<file path="src/rtl/multicycle_ctrl_if.sv">
// Control/status bundle between the multi-cycle controller and its datapath.
// The controller side uses the slave modport; the datapath side uses master.
interface multicycle_ctrl_if;
   logic [5:0] i_con_Opcode;
   logic       i_con_jumpreg;
   logic       i_con_MemReady;

   logic       o_con_PcWrite;
   logic       o_con_PcWriteCond;
   logic [1:0] o_con_PcSource;
   logic       o_con_IorD;
   logic       o_con_MemRead;
   logic       o_con_MemWrite;
   logic       o_con_IrWrite;
   logic       o_con_MemToReg;
   logic       o_con_RegWrite;
   logic [1:0] o_con_RegDst;
   logic       o_con_AluSrcA;
   logic [1:0] o_con_AluSrcB;
   logic [1:0] o_con_AluOp;
   logic [3:0] o_con_Other;
   logic       o_con_MemErr;
   logic       o_con_Illegal;
   logic [3:0] o_con_State;

   modport slave (
      input  i_con_Opcode, i_con_jumpreg, i_con_MemReady,
      output o_con_PcWrite, o_con_PcWriteCond, o_con_PcSource, o_con_IorD,
             o_con_MemRead, o_con_MemWrite, o_con_IrWrite, o_con_MemToReg,
             o_con_RegWrite, o_con_RegDst, o_con_AluSrcA, o_con_AluSrcB,
             o_con_AluOp, o_con_Other, o_con_MemErr, o_con_Illegal, o_con_State
   );

   modport master (
      output i_con_Opcode, i_con_jumpreg, i_con_MemReady,
      input  o_con_PcWrite, o_con_PcWriteCond, o_con_PcSource, o_con_IorD,
             o_con_MemRead, o_con_MemWrite, o_con_IrWrite, o_con_MemToReg,
             o_con_RegWrite, o_con_RegDst, o_con_AluSrcA, o_con_AluSrcB,
             o_con_AluOp, o_con_Other, o_con_MemErr, o_con_Illegal, o_con_State
   );
endinterface

</file>
<file path="src/rtl/multicycle_ctrl.sv">
// Main control FSM of the multi-cycle MIPS core: fetch/decode/execute/memory/
// writeback sequencing, with a wait counter that aborts stalled memory accesses.
module multicycle_ctrl #(
   parameter int unsigned MEM_TIMEOUT = 255,
   parameter int unsigned CNT_W       = 8
) (
   input logic              i_clk,
   input logic              i_rst_n,
   multicycle_ctrl_if.slave bus
);

   typedef enum logic [3:0] {
      StFetch  = 4'd0,  StDecode = 4'd1,  StMemAdr = 4'd2,  StMemRd  = 4'd3,
      StMemWb  = 4'd4,  StMemWr  = 4'd5,  StRExec  = 4'd6,  StRWb    = 4'd7,
      StBranch = 4'd8,  StIExec  = 4'd9,  StIWb    = 4'd10, StJump   = 4'd11,
      StJal    = 4'd12, StJr     = 4'd13
   } state_e;

   // Last waiting cycle: a miss here makes the counter reach MEM_TIMEOUT.
   localparam logic [CNT_W-1:0] WaitLast = CNT_W'(MEM_TIMEOUT - 1);

   state_e           state_q, state_d;
   logic [CNT_W-1:0] cnt_q, cnt_d;
   logic             mem_err_q, mem_err_d;
   logic             illegal_q, illegal_d;
   logic             in_mem, timeout;
   logic [3:0]       iexec_other;

   assign in_mem  = (state_q == StFetch) || (state_q == StMemRd) || (state_q == StMemWr);
   // MemReady has priority over the timeout compare.
   assign timeout = in_mem && !bus.i_con_MemReady && (cnt_q >= WaitLast);

   // I-type ALU sub-op for alu_control, from the opcode.
   always_comb begin
      case (bus.i_con_Opcode)
         6'd12:         iexec_other = 4'd1;
         6'd13:         iexec_other = 4'd2;
         6'd14:         iexec_other = 4'd3;
         6'd10, 6'd11:  iexec_other = 4'd6;
         6'd15:         iexec_other = 4'd7;
         default:       iexec_other = 4'd0;
      endcase
   end

   // Next state, wait counter and pulse requests.
   always_comb begin
      state_d   = state_q;
      cnt_d     = '0;
      mem_err_d = timeout;
      illegal_d = 1'b0;
      if (in_mem && !bus.i_con_MemReady && !timeout) begin
         cnt_d = (cnt_q == '1) ? cnt_q : cnt_q + 1'b1;
      end
      case (state_q)
         StFetch:  if (bus.i_con_MemReady) state_d = StDecode;
         StDecode: begin
            case (bus.i_con_Opcode)
               6'd0:                    state_d = StRExec;
               6'd35, 6'd43:            state_d = StMemAdr;
               6'd4, 6'd5:              state_d = StBranch;
               6'd8, 6'd9, 6'd10, 6'd11,
               6'd12, 6'd13, 6'd14, 6'd15: state_d = StIExec;
               6'd2:                    state_d = StJump;
               6'd3:                    state_d = StJal;
               default: begin
                  state_d   = StFetch;
                  illegal_d = 1'b1;
               end
            endcase
         end
         StMemAdr: state_d = (bus.i_con_Opcode == 6'd35) ? StMemRd : StMemWr;
         StMemRd: begin
            if (bus.i_con_MemReady) state_d = StMemWb;
            else if (timeout)       state_d = StFetch;
         end
         StMemWr:  if (bus.i_con_MemReady || timeout) state_d = StFetch;
         StRExec:  state_d = bus.i_con_jumpreg ? StJr : StRWb;
         StIExec:  state_d = StIWb;
         default:  state_d = StFetch;
      endcase
   end

   // State, counter and pulse registers.
   always_ff @(posedge i_clk or negedge i_rst_n) begin
      if (!i_rst_n) begin
         state_q   <= StFetch;
         cnt_q     <= '0;
         mem_err_q <= 1'b0;
         illegal_q <= 1'b0;
      end else begin
         state_q   <= state_d;
         cnt_q     <= cnt_d;
         mem_err_q <= mem_err_d;
         illegal_q <= illegal_d;
      end
   end

   // Moore control decode; forced low while reset is held so strobes drop at once.
   always_comb begin
      bus.o_con_PcWrite     = 1'b0;
      bus.o_con_PcWriteCond = 1'b0;
      bus.o_con_PcSource    = 2'd0;
      bus.o_con_IorD        = 1'b0;
      bus.o_con_MemRead     = 1'b0;
      bus.o_con_MemWrite    = 1'b0;
      bus.o_con_IrWrite     = 1'b0;
      bus.o_con_MemToReg    = 1'b0;
      bus.o_con_RegWrite    = 1'b0;
      bus.o_con_RegDst      = 2'd0;
      bus.o_con_AluSrcA     = 1'b0;
      bus.o_con_AluSrcB     = 2'd0;
      bus.o_con_AluOp       = 2'd0;
      bus.o_con_Other       = 4'd0;
      if (i_rst_n) begin
         case (state_q)
            StFetch: begin
               bus.o_con_MemRead = 1'b1;
               bus.o_con_AluSrcB = 2'd1;
               bus.o_con_IrWrite = bus.i_con_MemReady;
               bus.o_con_PcWrite = bus.i_con_MemReady;
            end
            StDecode: bus.o_con_AluSrcB = 2'd3;
            StMemAdr: begin
               bus.o_con_AluSrcA = 1'b1;
               bus.o_con_AluSrcB = 2'd2;
            end
            StMemRd: begin
               bus.o_con_MemRead = 1'b1;
               bus.o_con_IorD    = 1'b1;
            end
            StMemWb: begin
               bus.o_con_RegWrite = 1'b1;
               bus.o_con_MemToReg = 1'b1;
            end
            StMemWr: begin
               bus.o_con_MemWrite = 1'b1;
               bus.o_con_IorD     = 1'b1;
            end
            StRExec: begin
               bus.o_con_AluSrcA = 1'b1;
               bus.o_con_AluOp   = 2'd2;
            end
            StRWb: begin
               bus.o_con_AluSrcA  = 1'b1;
               bus.o_con_AluOp    = 2'd2;
               bus.o_con_RegWrite = 1'b1;
               bus.o_con_RegDst   = 2'd1;
            end
            StBranch: begin
               bus.o_con_AluSrcA     = 1'b1;
               bus.o_con_PcWriteCond = 1'b1;
               bus.o_con_PcSource    = 2'd1;
               if (bus.i_con_Opcode == 6'd4) begin
                  bus.o_con_AluOp = 2'd1;
               end else if (bus.i_con_Opcode == 6'd5) begin
                  bus.o_con_AluOp = 2'd3;
                  bus.o_con_Other = 4'd5;
               end
            end
            StIExec, StIWb: begin
               bus.o_con_AluSrcA  = 1'b1;
               bus.o_con_AluSrcB  = 2'd2;
               bus.o_con_AluOp    = 2'd3;
               bus.o_con_Other    = iexec_other;
               bus.o_con_RegWrite = (state_q == StIWb);
            end
            StJump: begin
               bus.o_con_PcWrite  = 1'b1;
               bus.o_con_PcSource = 2'd2;
            end
            StJal: begin
               bus.o_con_AluOp    = 2'd3;
               bus.o_con_Other    = 4'd8;
               bus.o_con_RegWrite = 1'b1;
               bus.o_con_RegDst   = 2'd2;
               bus.o_con_PcWrite  = 1'b1;
               bus.o_con_PcSource = 2'd2;
            end
            StJr: begin
               bus.o_con_PcWrite  = 1'b1;
               bus.o_con_PcSource = 2'd3;
            end
            default: ;
         endcase
      end
   end

   assign bus.o_con_MemErr  = mem_err_q;
   assign bus.o_con_Illegal = illegal_q;
   assign bus.o_con_State   = state_q;

endmodule
</file>
<file path="src/flat_wrapper.sv">
// flat-port wrapper written by rule: the top's interface ports become plain ports
module multicycle_ctrl_flat 
#(
   parameter int unsigned MEM_TIMEOUT = 255,
   parameter int unsigned CNT_W       = 8
)
  (i_clk, i_rst_n, bus_i_con_Opcode, bus_i_con_jumpreg, bus_i_con_MemReady, bus_o_con_PcWrite, bus_o_con_PcWriteCond, bus_o_con_PcSource, bus_o_con_IorD, bus_o_con_MemRead, bus_o_con_MemWrite, bus_o_con_IrWrite, bus_o_con_MemToReg, bus_o_con_RegWrite, bus_o_con_RegDst, bus_o_con_AluSrcA, bus_o_con_AluSrcB, bus_o_con_AluOp, bus_o_con_Other, bus_o_con_MemErr, bus_o_con_Illegal, bus_o_con_State);
  multicycle_ctrl_if bus_i ();
  input logic i_clk;
  input logic i_rst_n;
  input wire logic [$bits(bus_i.i_con_Opcode)-1:0] bus_i_con_Opcode;
  input wire logic [$bits(bus_i.i_con_jumpreg)-1:0] bus_i_con_jumpreg;
  input wire logic [$bits(bus_i.i_con_MemReady)-1:0] bus_i_con_MemReady;
  output wire logic [$bits(bus_i.o_con_PcWrite)-1:0] bus_o_con_PcWrite;
  output wire logic [$bits(bus_i.o_con_PcWriteCond)-1:0] bus_o_con_PcWriteCond;
  output wire logic [$bits(bus_i.o_con_PcSource)-1:0] bus_o_con_PcSource;
  output wire logic [$bits(bus_i.o_con_IorD)-1:0] bus_o_con_IorD;
  output wire logic [$bits(bus_i.o_con_MemRead)-1:0] bus_o_con_MemRead;
  output wire logic [$bits(bus_i.o_con_MemWrite)-1:0] bus_o_con_MemWrite;
  output wire logic [$bits(bus_i.o_con_IrWrite)-1:0] bus_o_con_IrWrite;
  output wire logic [$bits(bus_i.o_con_MemToReg)-1:0] bus_o_con_MemToReg;
  output wire logic [$bits(bus_i.o_con_RegWrite)-1:0] bus_o_con_RegWrite;
  output wire logic [$bits(bus_i.o_con_RegDst)-1:0] bus_o_con_RegDst;
  output wire logic [$bits(bus_i.o_con_AluSrcA)-1:0] bus_o_con_AluSrcA;
  output wire logic [$bits(bus_i.o_con_AluSrcB)-1:0] bus_o_con_AluSrcB;
  output wire logic [$bits(bus_i.o_con_AluOp)-1:0] bus_o_con_AluOp;
  output wire logic [$bits(bus_i.o_con_Other)-1:0] bus_o_con_Other;
  output wire logic [$bits(bus_i.o_con_MemErr)-1:0] bus_o_con_MemErr;
  output wire logic [$bits(bus_i.o_con_Illegal)-1:0] bus_o_con_Illegal;
  output wire logic [$bits(bus_i.o_con_State)-1:0] bus_o_con_State;
  assign bus_i.i_con_Opcode = bus_i_con_Opcode;
  assign bus_i.i_con_jumpreg = bus_i_con_jumpreg;
  assign bus_i.i_con_MemReady = bus_i_con_MemReady;
  assign bus_o_con_PcWrite = bus_i.o_con_PcWrite;
  assign bus_o_con_PcWriteCond = bus_i.o_con_PcWriteCond;
  assign bus_o_con_PcSource = bus_i.o_con_PcSource;
  assign bus_o_con_IorD = bus_i.o_con_IorD;
  assign bus_o_con_MemRead = bus_i.o_con_MemRead;
  assign bus_o_con_MemWrite = bus_i.o_con_MemWrite;
  assign bus_o_con_IrWrite = bus_i.o_con_IrWrite;
  assign bus_o_con_MemToReg = bus_i.o_con_MemToReg;
  assign bus_o_con_RegWrite = bus_i.o_con_RegWrite;
  assign bus_o_con_RegDst = bus_i.o_con_RegDst;
  assign bus_o_con_AluSrcA = bus_i.o_con_AluSrcA;
  assign bus_o_con_AluSrcB = bus_i.o_con_AluSrcB;
  assign bus_o_con_AluOp = bus_i.o_con_AluOp;
  assign bus_o_con_Other = bus_i.o_con_Other;
  assign bus_o_con_MemErr = bus_i.o_con_MemErr;
  assign bus_o_con_Illegal = bus_i.o_con_Illegal;
  assign bus_o_con_State = bus_i.o_con_State;
  multicycle_ctrl #(.MEM_TIMEOUT(MEM_TIMEOUT), .CNT_W(CNT_W)) u_core (.i_clk(i_clk), .i_rst_n(i_rst_n), .bus(bus_i));
endmodule
</file>
<file path="config.mk">
export PLATFORM = asap7
export DESIGN_NAME = multicycle_ctrl_flat
export DESIGN_NICKNAME = d
export VERILOG_FILES = /design/src/rtl/multicycle_ctrl_if.sv /design/src/rtl/multicycle_ctrl.sv /design/src/flat_wrapper.sv
export SDC_FILE = /design/constraint.sdc
export NUM_CORES = 1
export LEC_CHECK = 0
export BUFFER_PORTS_ARGS = -buffer_cell BUFx2_ASAP7_75t_R
export CAP_MARGIN = 20
export CORE_MARGIN = 1
export CORE_UTILIZATION = 58
export CORNER = WC
export CTS_CLUSTER_SIZE = 28
export DETAILED_ROUTE_END_ITERATION = 12
export GPL_TIMING_DRIVEN = 1
export PLACE_DENSITY = 0.87
export SLEW_MARGIN = 20
export SYNTH_ARGS = -nofsm -noshare
export SYNTH_HDL_FRONTEND = slang
export SYNTH_SLANG_ARGS = --single-unit
</file>
<file path="constraint.sdc">
# times in ps, capacitances in fF
create_clock -name i_clk -period 650 [get_ports i_clk]
set_clock_uncertainty 20 [all_clocks]
set_input_delay 130 -clock i_clk [delete_from_list [all_inputs] [get_ports i_clk]]
set_output_delay 130 -clock i_clk [all_outputs]
set_load 0.5 [all_outputs]
</file>
==> results.md, run 1 <==
Run status:
- The flow ran to the end, and the final reports show no timing, DRC or antenna violations.

Pwr:
- The combinational group share of total power is 64.0%.
- The share of total power dissipated in sequential elements is a little over a quarter.
- The clock network power share is 9.7%.
- The switching share of power is 43.3%.
- In this run the power density over the cells is 4370 nW/um2.
- For this design the static power due to leakage is 261 nW.
- Cell internal power was estimated by the tool at 0.0543 mW.
- The maximum ir drop on the vdd rail is ~2.7 mV.
- The net switching power of the design is about 0.042 mW.

Clock tree:
- The later pin in the worst-skew pair is clocked with a latency of 60 ps.
- The number of setup buffers added after CTS is 0.
- The largest buffer count on any clock path is 2.
- CTS saw 14 sinks.
- TritonCTS created 3 clock buffers.
- The cell sitting at the root of the clock tree is a BUFx2_ASAP7_75t_R.
- The count of H-tree levels built during CTS is 1.
- The number of gates resized after cts is 0.
- In this run, post-CTS hold repair placed 0 buffers.
- The TritonCTS clock tree is built.
- After clock tree synthesis, the clock-pin slew on the worst setup and hold paths is 35 ps.

Placed design:
- The number of placed instances, taps included is 228.
- After legalization and detailed placement, the total HPWL measured 299 um.
- The number of I/O port buffers is 36.
- The global placement routability congestion is between 0.4 and 0.5.

Timing:
- The hold slack is roughly 43 ps.
- At the pin with the least slew margin, the transition time is ~200 ps.
- Of the available clock period, the critical path in the final layout requires 93.8%.
- Setup repair after global routing left no endpoint under its margin.
- The total count of max-transition violations in the final report is 0.
- The number of hold violations in the final report was 0.
- The worst path needs a little over 600 ps of the cycle, external delays included.
- The sum of negative setup slack is 0 ps.
- The worst slew margin relative to its limit is 37.4%.
- The number of failing setup endpoints in the final timing report is 0.
- The maximum clock frequency is 1640 MHz.

Job:
- The tool flagged a number of max-cap violations equal to 0.

Yosys:
- The number of flip-flops and latches in the synthesized netlist is 14.
- After synthesis, the netlist uses 32 different library cells.
- The share of synthesized area occupied by flip-flops and latches is approximately 29%.
- For this run, the number of Yosys warnings is 1.
- Synthesis handed over a netlist of 151 instances.
- The fraction of synthesis flops using an asynchronous set or reset pin is 100%.
- For this run, the leading register cell type out of synthesis is DFFASRHQNx1_ASAP7_75t_R.
- Each instance of the synthesized netlist takes up on average approximately 0.12 um2.
- The synthesized area is between 15 and 20 um2.

Routing:
- The wire length per cell is 1.64 um.
- The number of routed nets with antenna violations is 0.
- The first detailed-routing pass ran for 2 iterations.
- For this block, the routed nets add up to 379 um of wire.
- The via-per-instance ratio is roughly 6.8.
- The post-route DRC violation count is 0.
- The final route contains 1573 vias.
- The initial DRC count is 80.

Global route:
- The largest net degree at the start of global routing is 19.
- The total overflow left after global routing is 0.
- The via count of the first global-routing pass is 1413.
- The wire length of the first global-routing pass is around 620 um.
- The global-route total usage across every layer is under 10%.

Final layout:
- At the end of the flow, the number of nets in the layout was 203.
- The area growth from synthesis to layout is 19.0%.
- Fill cells in the final layout number approximately 180.
- The post-route netlist has 44.5% of its cells at a drive strength greater than 1.
- The filler-free cell count of the finished design is 231.
- The core utilization of the finished layout is 73.2%.
- Leaving out fill and tap cells, the most frequent cells in the layout are BUFx2_ASAP7_75t_R (42), AND3x1_ASAP7_75t_R (20).
- Leaving out fill and tap cells, the most frequent cell in the layout is BUFx2_ASAP7_75t_R.
- The number of antenna cells inserted is 0.

Critical path:
- The arrival time of the worst setup path is 460 ps.
- The highest fanout seen on the critical path is 15.
- The worst setup path is launched from a register.
- The worst setup path is captured at an output pin.
- The critical path is of the register to output pin type.
- The required time at the endpoint of the critical path is 500 ps.

Hold path:
- The type of the tightest min-delay check is primary input to asynchronous set/reset pin.

Die:
- The die outline area is 58.4 um2.
- The die span in x is 7.64 um.
- The total area inside the core boundary comes to 30.0 um2.
- In this run the vertical extent of the chip is 7.64 um.
- In this run the core area contains 20 standard-cell rows.
- In this run the count of I/O pins placed on the die edge is 37.
- The starting density of the core is about three fifths.
==> cell usage after synthesis (2+ instances only) <==
library cell | number | area, um2
AND3x1_ASAP7_75t_R | 20 | 1.75
AND2x2_ASAP7_75t_R | 14 | 1.22
DFFASRHQNx1_ASAP7_75t_R | 14 | 5.31
INVx1_ASAP7_75t_R | 14 | 0.612
BUFx2_ASAP7_75t_R | 10 | 0.729
OA211x2_ASAP7_75t_R | 7 | 0.816
AO21x1_ASAP7_75t_R | 6 | 0.525
NAND2x1_ASAP7_75t_R | 6 | 0.525
OA21x2_ASAP7_75t_R | 5 | 0.510
XOR2x2_ASAP7_75t_R | 5 | 0.802
AND4x1_ASAP7_75t_R | 4 | 0.408
AND5x1_ASAP7_75t_R | 4 | 0.467
AO32x1_ASAP7_75t_R | 4 | 0.467
NOR2x1_ASAP7_75t_R | 4 | 0.350
OAI21x1_ASAP7_75t_R | 4 | 0.467
OR4x1_ASAP7_75t_R | 4 | 0.408
BUFx3_ASAP7_75t_R | 3 | 0.262
INVx2_ASAP7_75t_R | 3 | 0.175
OR2x2_ASAP7_75t_R | 3 | 0.262
OR3x1_ASAP7_75t_R | 3 | 0.262
AO221x1_ASAP7_75t_R | 2 | 0.292
BUFx6f_ASAP7_75t_R | 2 | 0.292
==> final cells by class <==
type / instances / area, um2 / area share, %
multi-input combinational: 104 / 11.0 / 50.2
tie: 14 / 0.612 / 2.79
clock buffer: 3 / 0.219 / 0.995
inverter: 17 / 0.787 / 3.58
sequential: 14 / 5.31 / 24.2
timing repair buffer: 39 / 2.84 / 12.9
tap: 40 / 1.17 / 5.31
==> layer usage <==
layer	vias to the layer above	share of wire (%)	global-route usage (%)	routed length, um
M6	0	0	0	0
M4	17	10	2.69	39
M2	843	37	18.3	141
M1	598	-	-	-
M3	115	50	15.7	188
M5	0	2.4	1.37	9
M7	-	0	0	0
==> state kept, by name, indices dropped and copies added (netlist names) <==
signal / count
u_core.bus.o_con_MemErr: 1
u_core.bus.o_con_Illegal: 1
u_core.cnt_q: 8
u_core.bus.o_con_State: 4
==> kinds of logic (layout without fill, tap and decap cells) <==
kind of cell | count (synthesis) | count (layout) | share of synthesized area, %
xor gates and xnor gates | 6 | 6 | 5.21
buffers and inverters | 32 | 59 | 11.2
other | 1 | 14 | 0.237
and+or+nand+nor | 66 | 66 | 33.9
AOI/OAI and AO/OA | 32 | 32 | 20.7
DFF | 14 | 14 | 28.8
==> power by group through the flow <==
stage          Clock [mW]  Combinational [mW]  Sequential, mW
2_1_floorplan           0              0.0553          0.0219
3_3_place_gp            0              0.0602          0.0256
3_5_place_dp            0              0.0610          0.0257
4_1_cts           0.00935              0.0612          0.0253
5_1_grt            0.0101              0.0639          0.0257
6_report          0.00929              0.0615          0.0253
==> through the flow <==
| stage | setup WS, ps | cell area [um2] | power (mW) |
|---|---|---|---|
| 3_5_place_dp | 103 | 21.8 | 0.0866 |
| 4_1_cts | 44.3 | 22.0 | 0.0959 |
| 3_3_place_gp | 105 | 21.8 | 0.0858 |
| 5_1_grt | 27.8 | 22.0 | 0.0997 |
| 2_1_floorplan | 151 | 19.0 | 0.0773 |
| 6_report | 40.5 | 22.0 | 0.0961 |
==> critical path: stages (launching register included) <==
cell and delay [ps]:
DFFASRHQNx1_ASAP7_75t_R 173, AND2x4_ASAP7_75t_R 70, AND5x1_ASAP7_75t_R 75, OA31x2_ASAP7_75t_R 50
BUFx2_ASAP7_75t_R 26
==> final timing paths <==
| kind | from | cells after the start | slack (ps) | endpoint |
|---|---|---|---|---|
| setup reg to reg | u_core.bus.o_con_State[2]$_DFFE_PN0P_ | 4 | 209 | u_core.bus.o_con_State[1]$_DFFE_PN0P_ |
| setup / recovery | u_core.bus.o_con_State[2]$_DFFE_PN0P_ | 4 | 40 | bus_o_con_AluOp[1] |
| min in group i_clk | bus_i_con_jumpreg | 2 | 78 | u_core.bus.o_con_State[3]$_DFFE_PN0P_ |
| hold reg to reg | u_core.cnt_q[4]$_DFF_PN0_ | 2 | 89 | u_core.cnt_q[4]$_DFF_PN0_ |
| hold / removal | i_rst_n | 1 | 43 | u_core.bus.o_con_State[2]$_DFFE_PN0P_ |
| max in group asynchronous | i_rst_n | 2 | 461 | u_core.cnt_q[7]$_DFF_PN0_ |
Note: power is estimated with default switching activity, not from simulation.
==> run 2: changes to the inputs <==
- clock period: 650 -> 737 ps (I/O delays scaled with it)
==> results.md, run 2 (synthesis results as in run 1) <==
Placed design:
- The global placement routability congestion is about 0.5.
- Buffers placed on the I/O ports in this run total 36.
- The total half-perimeter wirelength after legalization and detailed placement is 291 um.

Die:
- The row count is 20.
- The die is 7.64 um tall.
- The die span in x is 7.64 um.
- The starting density of the core is 61.5%.
- The core footprint is approximately 30 um2.
- The die covers 58.4 um2.
- The count of boundary I/O pins is 37.

Timing:
- The number of hold violations in the final report was 0.
- Based on the critical path, the design can be clocked at up to 1590 MHz.
- At the pin with the least slew margin, the transition time is 206 ps.
- The total count of max-transition violations in the final report was 0.
- The sum of negative setup slack is 0 ps.
- Dividing the final minimum period by the clock period gives 85.3%.
- The worst slew margin relative to its limit is 35.6%.
- The clock period minus final worst setup slack is 629 ps.
- The number of failing setup endpoints in the final timing report is 0.
- Setup repair after global routing left no endpoint under its margin.

Critical path:
- For the worst flop-to-flop path, the logic depth is 5.
- In this run the worst setup path terminates at bus_o_con_AluOp[1].
- The worst register-to-register path ends at u_core.cnt_q[3]$_DFF_PN0_.
- The startpoint identified for the worst register-to-register timing path is u_core.bus.o_con_State[0]$_DFFE_PN0P_.
- The class of the most critical setup path is register to output pin.
- STA classifies the critical path endpoint as an output pin.
- Across all register-to-register paths, the minimum setup slack is around 290 ps.
- Tracing the worst setup path back leads to its startpoint at u_core.bus.o_con_State[2]$_DFFE_PN0P_.
- Data on the critical path arrives at its endpoint at 462 ps.
- At the worst endpoint, the required time is 570 ps.
- Along the worst path, the maximum fanout reaches 15.
- The type of origin of the critical path is a register.

Global route:
- The via count of the first global-routing pass is 1405.
- Entering global routing, the biggest net connects 16 pins.
- The wire length of the first global-routing pass is 625 um.
- The global-route total usage across every layer is approximately 8.0%.
- Global routing finished with a remaining overflow of 0.

Final layout:
- The total of fill cells in the finished design is 152.
- The repair_antennas step left the layout with diodes totalling 0.
- The area taken by flip-flops and latches is about 5.3 um2.
- The flip-flop count of the largest register, all copies and words added is 8.
- The library cell used most frequently in the layout, excluding fill and tap cells, is BUFx2_ASAP7_75t_R.
- Once layout is complete, the utilization of the core stands at 73.7%.
- Counting flops per register, the top entry is u_core.cnt_q.
- The area growth from synthesis to layout is 20.0%.
- The area used by multi-input combinational logic is 11.0 um2.
- After the last flow step, the layout net total stands at 203.
- The post-route netlist has 44.8% of its cells at a drive strength greater than 1.
- In the layout the commonest cells are BUFx2_ASAP7_75t_R (42), AND3x1_ASAP7_75t_R (20).

Clock tree:
- The clock-pin transition on the worst setup and hold timing paths is just under 40 ps.
- The TritonCTS sink count is 14.
- Counting the buffers created by CTS gives 3.
- After clock tree synthesis, the flow added hold-fix buffers numbering 0.
- The clock insertion delay at the later pin of the skew report is 63 ps.
- The library cell used as clock root buffer is BUFx2_ASAP7_75t_R.
- The count of buffers added by post-CTS timing repair for setup is 0.
- The number of gates resized after cts is 0.
- CTS built an H-tree with a depth of 1.
- No sink is reached through more buffers than the 2 on the longest clock path.
- The TritonCTS clock tree is built.

Run status:
- The flow ran to the end, and the final reports show no timing, DRC or antenna violations.

Routing:
- After detailed routing, the total wire length is 371 um.
- Dividing the detail-routed wire length by the instance count gives 1.60 um.
- The via count is about 1600.
- The number of routed nets with antenna violations is 0.
- For this run, design rule violations remaining after detail routing come to 0.
- The M3 routed wirelength is 174 um.
- The routed length on M4 is 49 um.
- The initial DRC count is 36.
- Before antenna repair, the detailed router went through 2 iterations.
- The via-per-instance ratio is approximately 6.8.
- After detailed routing, the wire length on M2 is about 140 um.

Hold path:
- The type of the tightest min-delay check is register to register.

Job:
- The number of violations of the max-capacitance limit is 0.

Pwr:
- The maximum ir drop on the vdd rail is roughly 2.9 mV.
- For this design the ratio of total power to cell area is approximately 4000 nW/um2.
- In this run the static leakage power is between 200 and 300 nW.
==> run 2: layout make-up <==
class,count,area share [%]
tie cells,14,2.76
repair buffers,39,12.8
well taps,40,5.27
clock buffers,4,1.78
inverters,17,3.55
flip-flops and latches,14,24.0
multi-input cells,104,49.8
==> run 2: where the power goes <==
group          switching [mW]  internal, mW  leakage, nW  total [mW]
logic                  0.0254        0.0279          232      0.0535
clock network         0.00549       0.00681         6.13      0.0123
registers             0.00624        0.0167         26.7      0.0230
total                  0.0371        0.0514          265      0.0888
==> run 2: critical path, stage by stage, from the launching register on <==
cell and delay (ps):
DFFASRHQNx1_ASAP7_75t_R 177, AND2x4_ASAP7_75t_R 70, AND5x1_ASAP7_75t_R 74, OA31x2_ASAP7_75t_R 50, BUFx2_ASAP7_75t_R 26
==> run 2: per-stage QoR <==
stage,power (mW),hold WS [ps],cells,cell area (um2),worst slack (ps)
after global routing,0.0923,88.6,232,22.1,94.3
after floorplan,0.0682,82.6,164,19.0,204
after detailed placement,0.0764,89.6,228,21.8,155
after CTS,0.0884,88.3,232,22.1,111
after global placement,0.0756,85.8,228,21.8,158
final,0.0888,88.1,232,22.1,108
==> run 2: how the worst min path moves through the flow <==
stage	start	cells past startpoint	slack, ps	end
finish	u_core.cnt_q[7]$_DFF_PN0_	2	88	u_core.cnt_q[7]$_DFF_PN0_
global route	bus_i_con_jumpreg	2	89	u_core.bus.o_con_State[3]$_DFFE_PN0P_
CTS	u_core.cnt_q[4]$_DFF_PN0_	2	88	u_core.cnt_q[4]$_DFF_PN0_
detailed placement	u_core.cnt_q[4]$_DFF_PN0_	2	90	u_core.cnt_q[4]$_DFF_PN0_
global placement	u_core.cnt_q[7]$_DFF_PN0_	2	86	u_core.cnt_q[7]$_DFF_PN0_
floorplan	u_core.cnt_q[4]$_DFF_PN0_	2	83	u_core.cnt_q[4]$_DFF_PN0_
==> run 2: layer usage <==
| layer | part of all wire, % | track usage, % |
|---|---|---|
| M7 | 0 | 0 |
| M6 | 0 | 0 |
| M5 | 2.7 | 1.95 |
| M4 | 13 | 3.18 |
| M3 | 47 | 15.0 |
| M2 | 37 | 19.1 |
==> run 3: changes to the inputs <==
- ABC_AREA: default -> 1
- CORE_UTILIZATION: 58 -> 60
- PLACE_DENSITY: 0.87 -> 0.88
==> results.md, run 3 <==
Yosys:
- Synthesis inferred 14 register bits.
- The synthesized area is 21.6 um2.
- The most common cell in the netlist is INVx1_ASAP7_75t_R.
- The number of instances in the synthesized netlist is 185.
- The total of warnings raised by yosys is 1.
- Counting instances in the post-synthesis netlist gives the leading cell types as INVx1_ASAP7_75t_R (26), AND3x1_ASAP7_75t_R (25), NOR2x1_ASAP7_75t_R (22), DFFASRHQNx1_ASAP7_75t_R (14).
- The number of distinct library cells after synthesis is 31.
- The share of synthesized area occupied by flip-flops and latches is around a quarter.
- The most frequently used flop master after synthesis is DFFASRHQNx1_ASAP7_75t_R.
- Of the post-synthesis cell area, the dominant cell type holds 24.6%.
- Sorting the synthesized cells by area gives the leading types as DFFASRHQNx1_ASAP7_75t_R (25%), AND3x1_ASAP7_75t_R (10%), NOR2x1_ASAP7_75t_R (8.9%).
- Averaged over all synthesized cells, the footprint is 0.117 um2.
- DFFASRHQNx1_ASAP7_75t_R takes more of the synthesized area than any other cell.
- After synthesis, the share of flip-flops with an asynchronous set or reset is 100%.

Timing:
- Setup repair after global routing left no endpoint under its margin.
- The number of hold violations in the final report is 0.
- Summed over all failing endpoints, the final setup total negative slack is 0 ps.
- The total count of max-transition violations in the final report came to 0.
- The number of failing setup endpoints in the final timing report is 0.
- For this run, the top clock speed supported by timing is 1480 MHz.
- The slew of the pin with the lowest slew margin is 197 ps.
- The routed design could run at a clock period as short as 674 ps.
- The worst pin sits at a relative slew slack of approximately 38%.
- After layout, the worst path uses 91.4% of the clock period.

Pwr:
- The combinational group share of total power is a little under two thirds.
- For this design the ratio of total power to cell area is roughly 4200 nW/um2.
- The share of power burned in registers is between 20% and 30%.
- Summed over all nets, the switching power comes to between 0.05 and 0.06 mW.
- The clock network burns 11.7% of the power.
- IR analysis of the VDD net gives a maximum drop of 1.42 mV.
- The analysis attributes to cell leakage a power of approximately 300 nW.
- The switching share of power is a little over 50%.
- The internal power is 0.0516 mW.

Run status:
- The run finished with clean final reports.

Clock tree:
- The root buffer cell chosen for the clock tree is BUFx2_ASAP7_75t_R.
- The count of hold-fix buffers inserted at cts is 0.
- The longest clock path from root to sink contains 2 buffers.
- The TritonCTS clock tree is built.
- The tree built by TritonCTS fans out to 14 sinks.
- The count of H-tree levels built during CTS is 1.
- Post-CTS timing repair inserted 0 buffers for setup.
- Post-CTS repair changed the size of 0 cells.
- After clock tree synthesis, the clock-pin slew on the worst setup and hold paths is 37 ps.
- TritonCTS created 3 clock buffers.
- The clock reaches the later pin of the worst-skew pair after between 60 and 70 ps.

Global route:
- The largest net degree at the start of global routing is 26.
- The first global-routing pass estimated 686 um of wire.
- The via count of the first global-routing pass came to 1564.
- Global routing finished with a remaining overflow of 0.
- Global routing used under 10% of the available tracks across all layers.

Placed design:
- The number of placed instances, taps included is 270.
- During placement, the flow inserted port buffers numbering 36.
- Routability-driven placement finished with a final weighted congestion of 0.513.
- The total half-perimeter wirelength after legalization and detailed placement is 340 um.

Final layout:
- Leaving out fill and tap cells, the most frequent cell in the layout is BUFx2_ASAP7_75t_R.
- The area taken by flip-flops and latches is 5.31 um2.
- The area growth from synthesis to layout is 17.3%.
- The count of nets after finishing is 243.
- The area used by multi-input combinational logic is 13.3 um2.
- The total of fill cells in the finished design is around 200.
- Leaving out fill and tap cells, the most frequent cells in the layout are BUFx2_ASAP7_75t_R (40), INVx1_ASAP7_75t_R (26), AND3x1_ASAP7_75t_R (25), NOR2x1_ASAP7_75t_R (22).
- The fraction of final layout cells with drive strength greater than 1 is 33.6%.
- The register containing the most flip-flops in the final layout is u_core.cnt_q.
- The flip-flop count of the largest register, all copies and words added is 8.
- The number of antenna cells inserted is 0.
- The filler-free cell count of the finished design is 274.

Critical path:
- The cell depth of the worst flop-to-flop path is 7.
- The worst setup path is captured at an output pin.
- Data on the critical path arrives at its endpoint at 506 ps.
- The critical path is of the register to output pin type.
- The highest fanout seen on the critical path is 7.
- The largest single stage delay on the critical path is 171 ps.
- The signal on the critical path passes through NAND2x2, NOR2x1, AND2x4, AO21x1, INVx2, AOI21x1, BUFx2.
- The slowest cell on the critical path is DFFASRHQNx1_ASAP7_75t_R.
- The type of origin of the critical path is a register.
- The required time at the endpoint of the critical path is 570 ps.

Die:
- For this configuration, the core starts out at a cell density of around 64%.
- The floorplan step defined a core boundary enclosing about 34 um2.
- The floorplan step set the die height to 7.99 um.
- In this run the core area contains 21 standard-cell rows.
- During I/O placement, the number of pins put on the boundary was 37.
- From left edge to right edge, the die measures 7.99 um.
- The die outline area is approximately 64 um2.

Routing:
- After the first detailed-routing iteration, the DRC count stood at 19.
- The wire length on M2 is 161 um.
- After detailed routing, the number of remaining DRC violations is 0.
- The via count is 1666.
- Detailed routing placed a total of 189 um of wire on M3.
- The final layout contains routed wiring with a total length of roughly 400 um.
- The via-per-instance ratio is around 6.
- The first-pass iteration count of the detailed router is 2.
- The number of routed nets with antenna violations is 0.
- The routed length on M4 is 36 um.
- The highest layer touched by signal routing is M5.
- Dividing the detail-routed wire length by the instance count gives 1.46 um.

Job:
- The tool flagged a number of max-cap violations equal to 0.

Hold path:
- The min-delay analysis places its worst path in the category register to register.
- The worst hold path was traced through 2 stages.
-- run 3: changes by cell type after synthesis, sizes merged, moves of 6 or more --
cell   delta
BUF       -8
AOI21    +11
AND2      -6
OAI21     +6
NOR2     +23
NAND2    +13
OA211     -6
INV      +15
-- run 3: layer usage --
layer  track usage, %  vias up
M7                  0        -
M6                  0        0
M5               1.84        0
M4               2.39       20
M3               15.8       95
M2               18.9      876
M1                  -      675
-- run 3: logic make-up after synthesis --
family | count (synthesis) | synth area share [%]
other cells | 1 | 0.203
buf+inv | 39 | 13.3
flops | 14 | 24.6
compound gates | 38 | 19.6
simple gates | 93 | 42.3
-- run 3: worst paths after layout --
path                                                  startpoint                               endpoint  slack (ps)
setup / recovery           u_core.bus.o_con_State[1]$_DFFE_PN0P_                     bus_o_con_Other[2]          63
hold / removal                         u_core.cnt_q[3]$_DFF_PN0_              u_core.cnt_q[3]$_DFF_PN0_          87
setup reg to reg           u_core.bus.o_con_State[1]$_DFFE_PN0P_  u_core.bus.o_con_State[0]$_DFFE_PN0P_         266
hold reg to reg                        u_core.cnt_q[3]$_DFF_PN0_              u_core.cnt_q[3]$_DFF_PN0_          87
max in group asynchronous                                i_rst_n  u_core.bus.o_con_State[2]$_DFFE_PN0P_         551
min in group asynchronous                                i_rst_n              u_core.cnt_q[6]$_DFF_PN0_         106
-- run 3: final cells by class --
cell class                      instances  area share (%)
Sequential cell                        14            21.0
Inverter                               32            6.80
Tie cell                               14            2.42
Clock buffer                            4            1.56
Multi-Input combinational cell        131            52.7
Tap cell                               42            4.84
Timing Repair Buffer                   37            10.7
-- run 3: metrics by stage --
step	hold slack (ps)	utilization, %	cell area [um2]	setup slack [ps]	power (mW)
6_report	86.5	75.1	25.3	63.2	0.107
5_1_grt	91.2	75.1	25.3	42.9	0.111
4_1_cts	86.2	75.1	25.3	60.4	0.107
3_5_place_dp	86.4	73.9	24.9	138	0.0948
3_3_place_gp	86.6	73.9	24.9	145	0.0941
2_1_floorplan	83.2	-	22.1	231	0.0879
-- run 3: critical path, delay by kind of cell, from the launching register on --
kind / cells / cell delay, ps
simple gates: 3 / 166
flops: 1 / 171
compound gates: 2 / 52
buf+inv: 2 / 53
-- run 3: power by group through the flow --
stage	logic, mW	clock network (mW)	registers [mW]
2_1_floorplan	0.0682	0	0.0197
3_3_place_gp	0.0676	0	0.0265
3_5_place_dp	0.0680	0	0.0267
4_1_cts	0.0682	0.0126	0.0263
5_1_grt	0.0716	0.0131	0.0267
6_report	0.0679	0.0124	0.0263
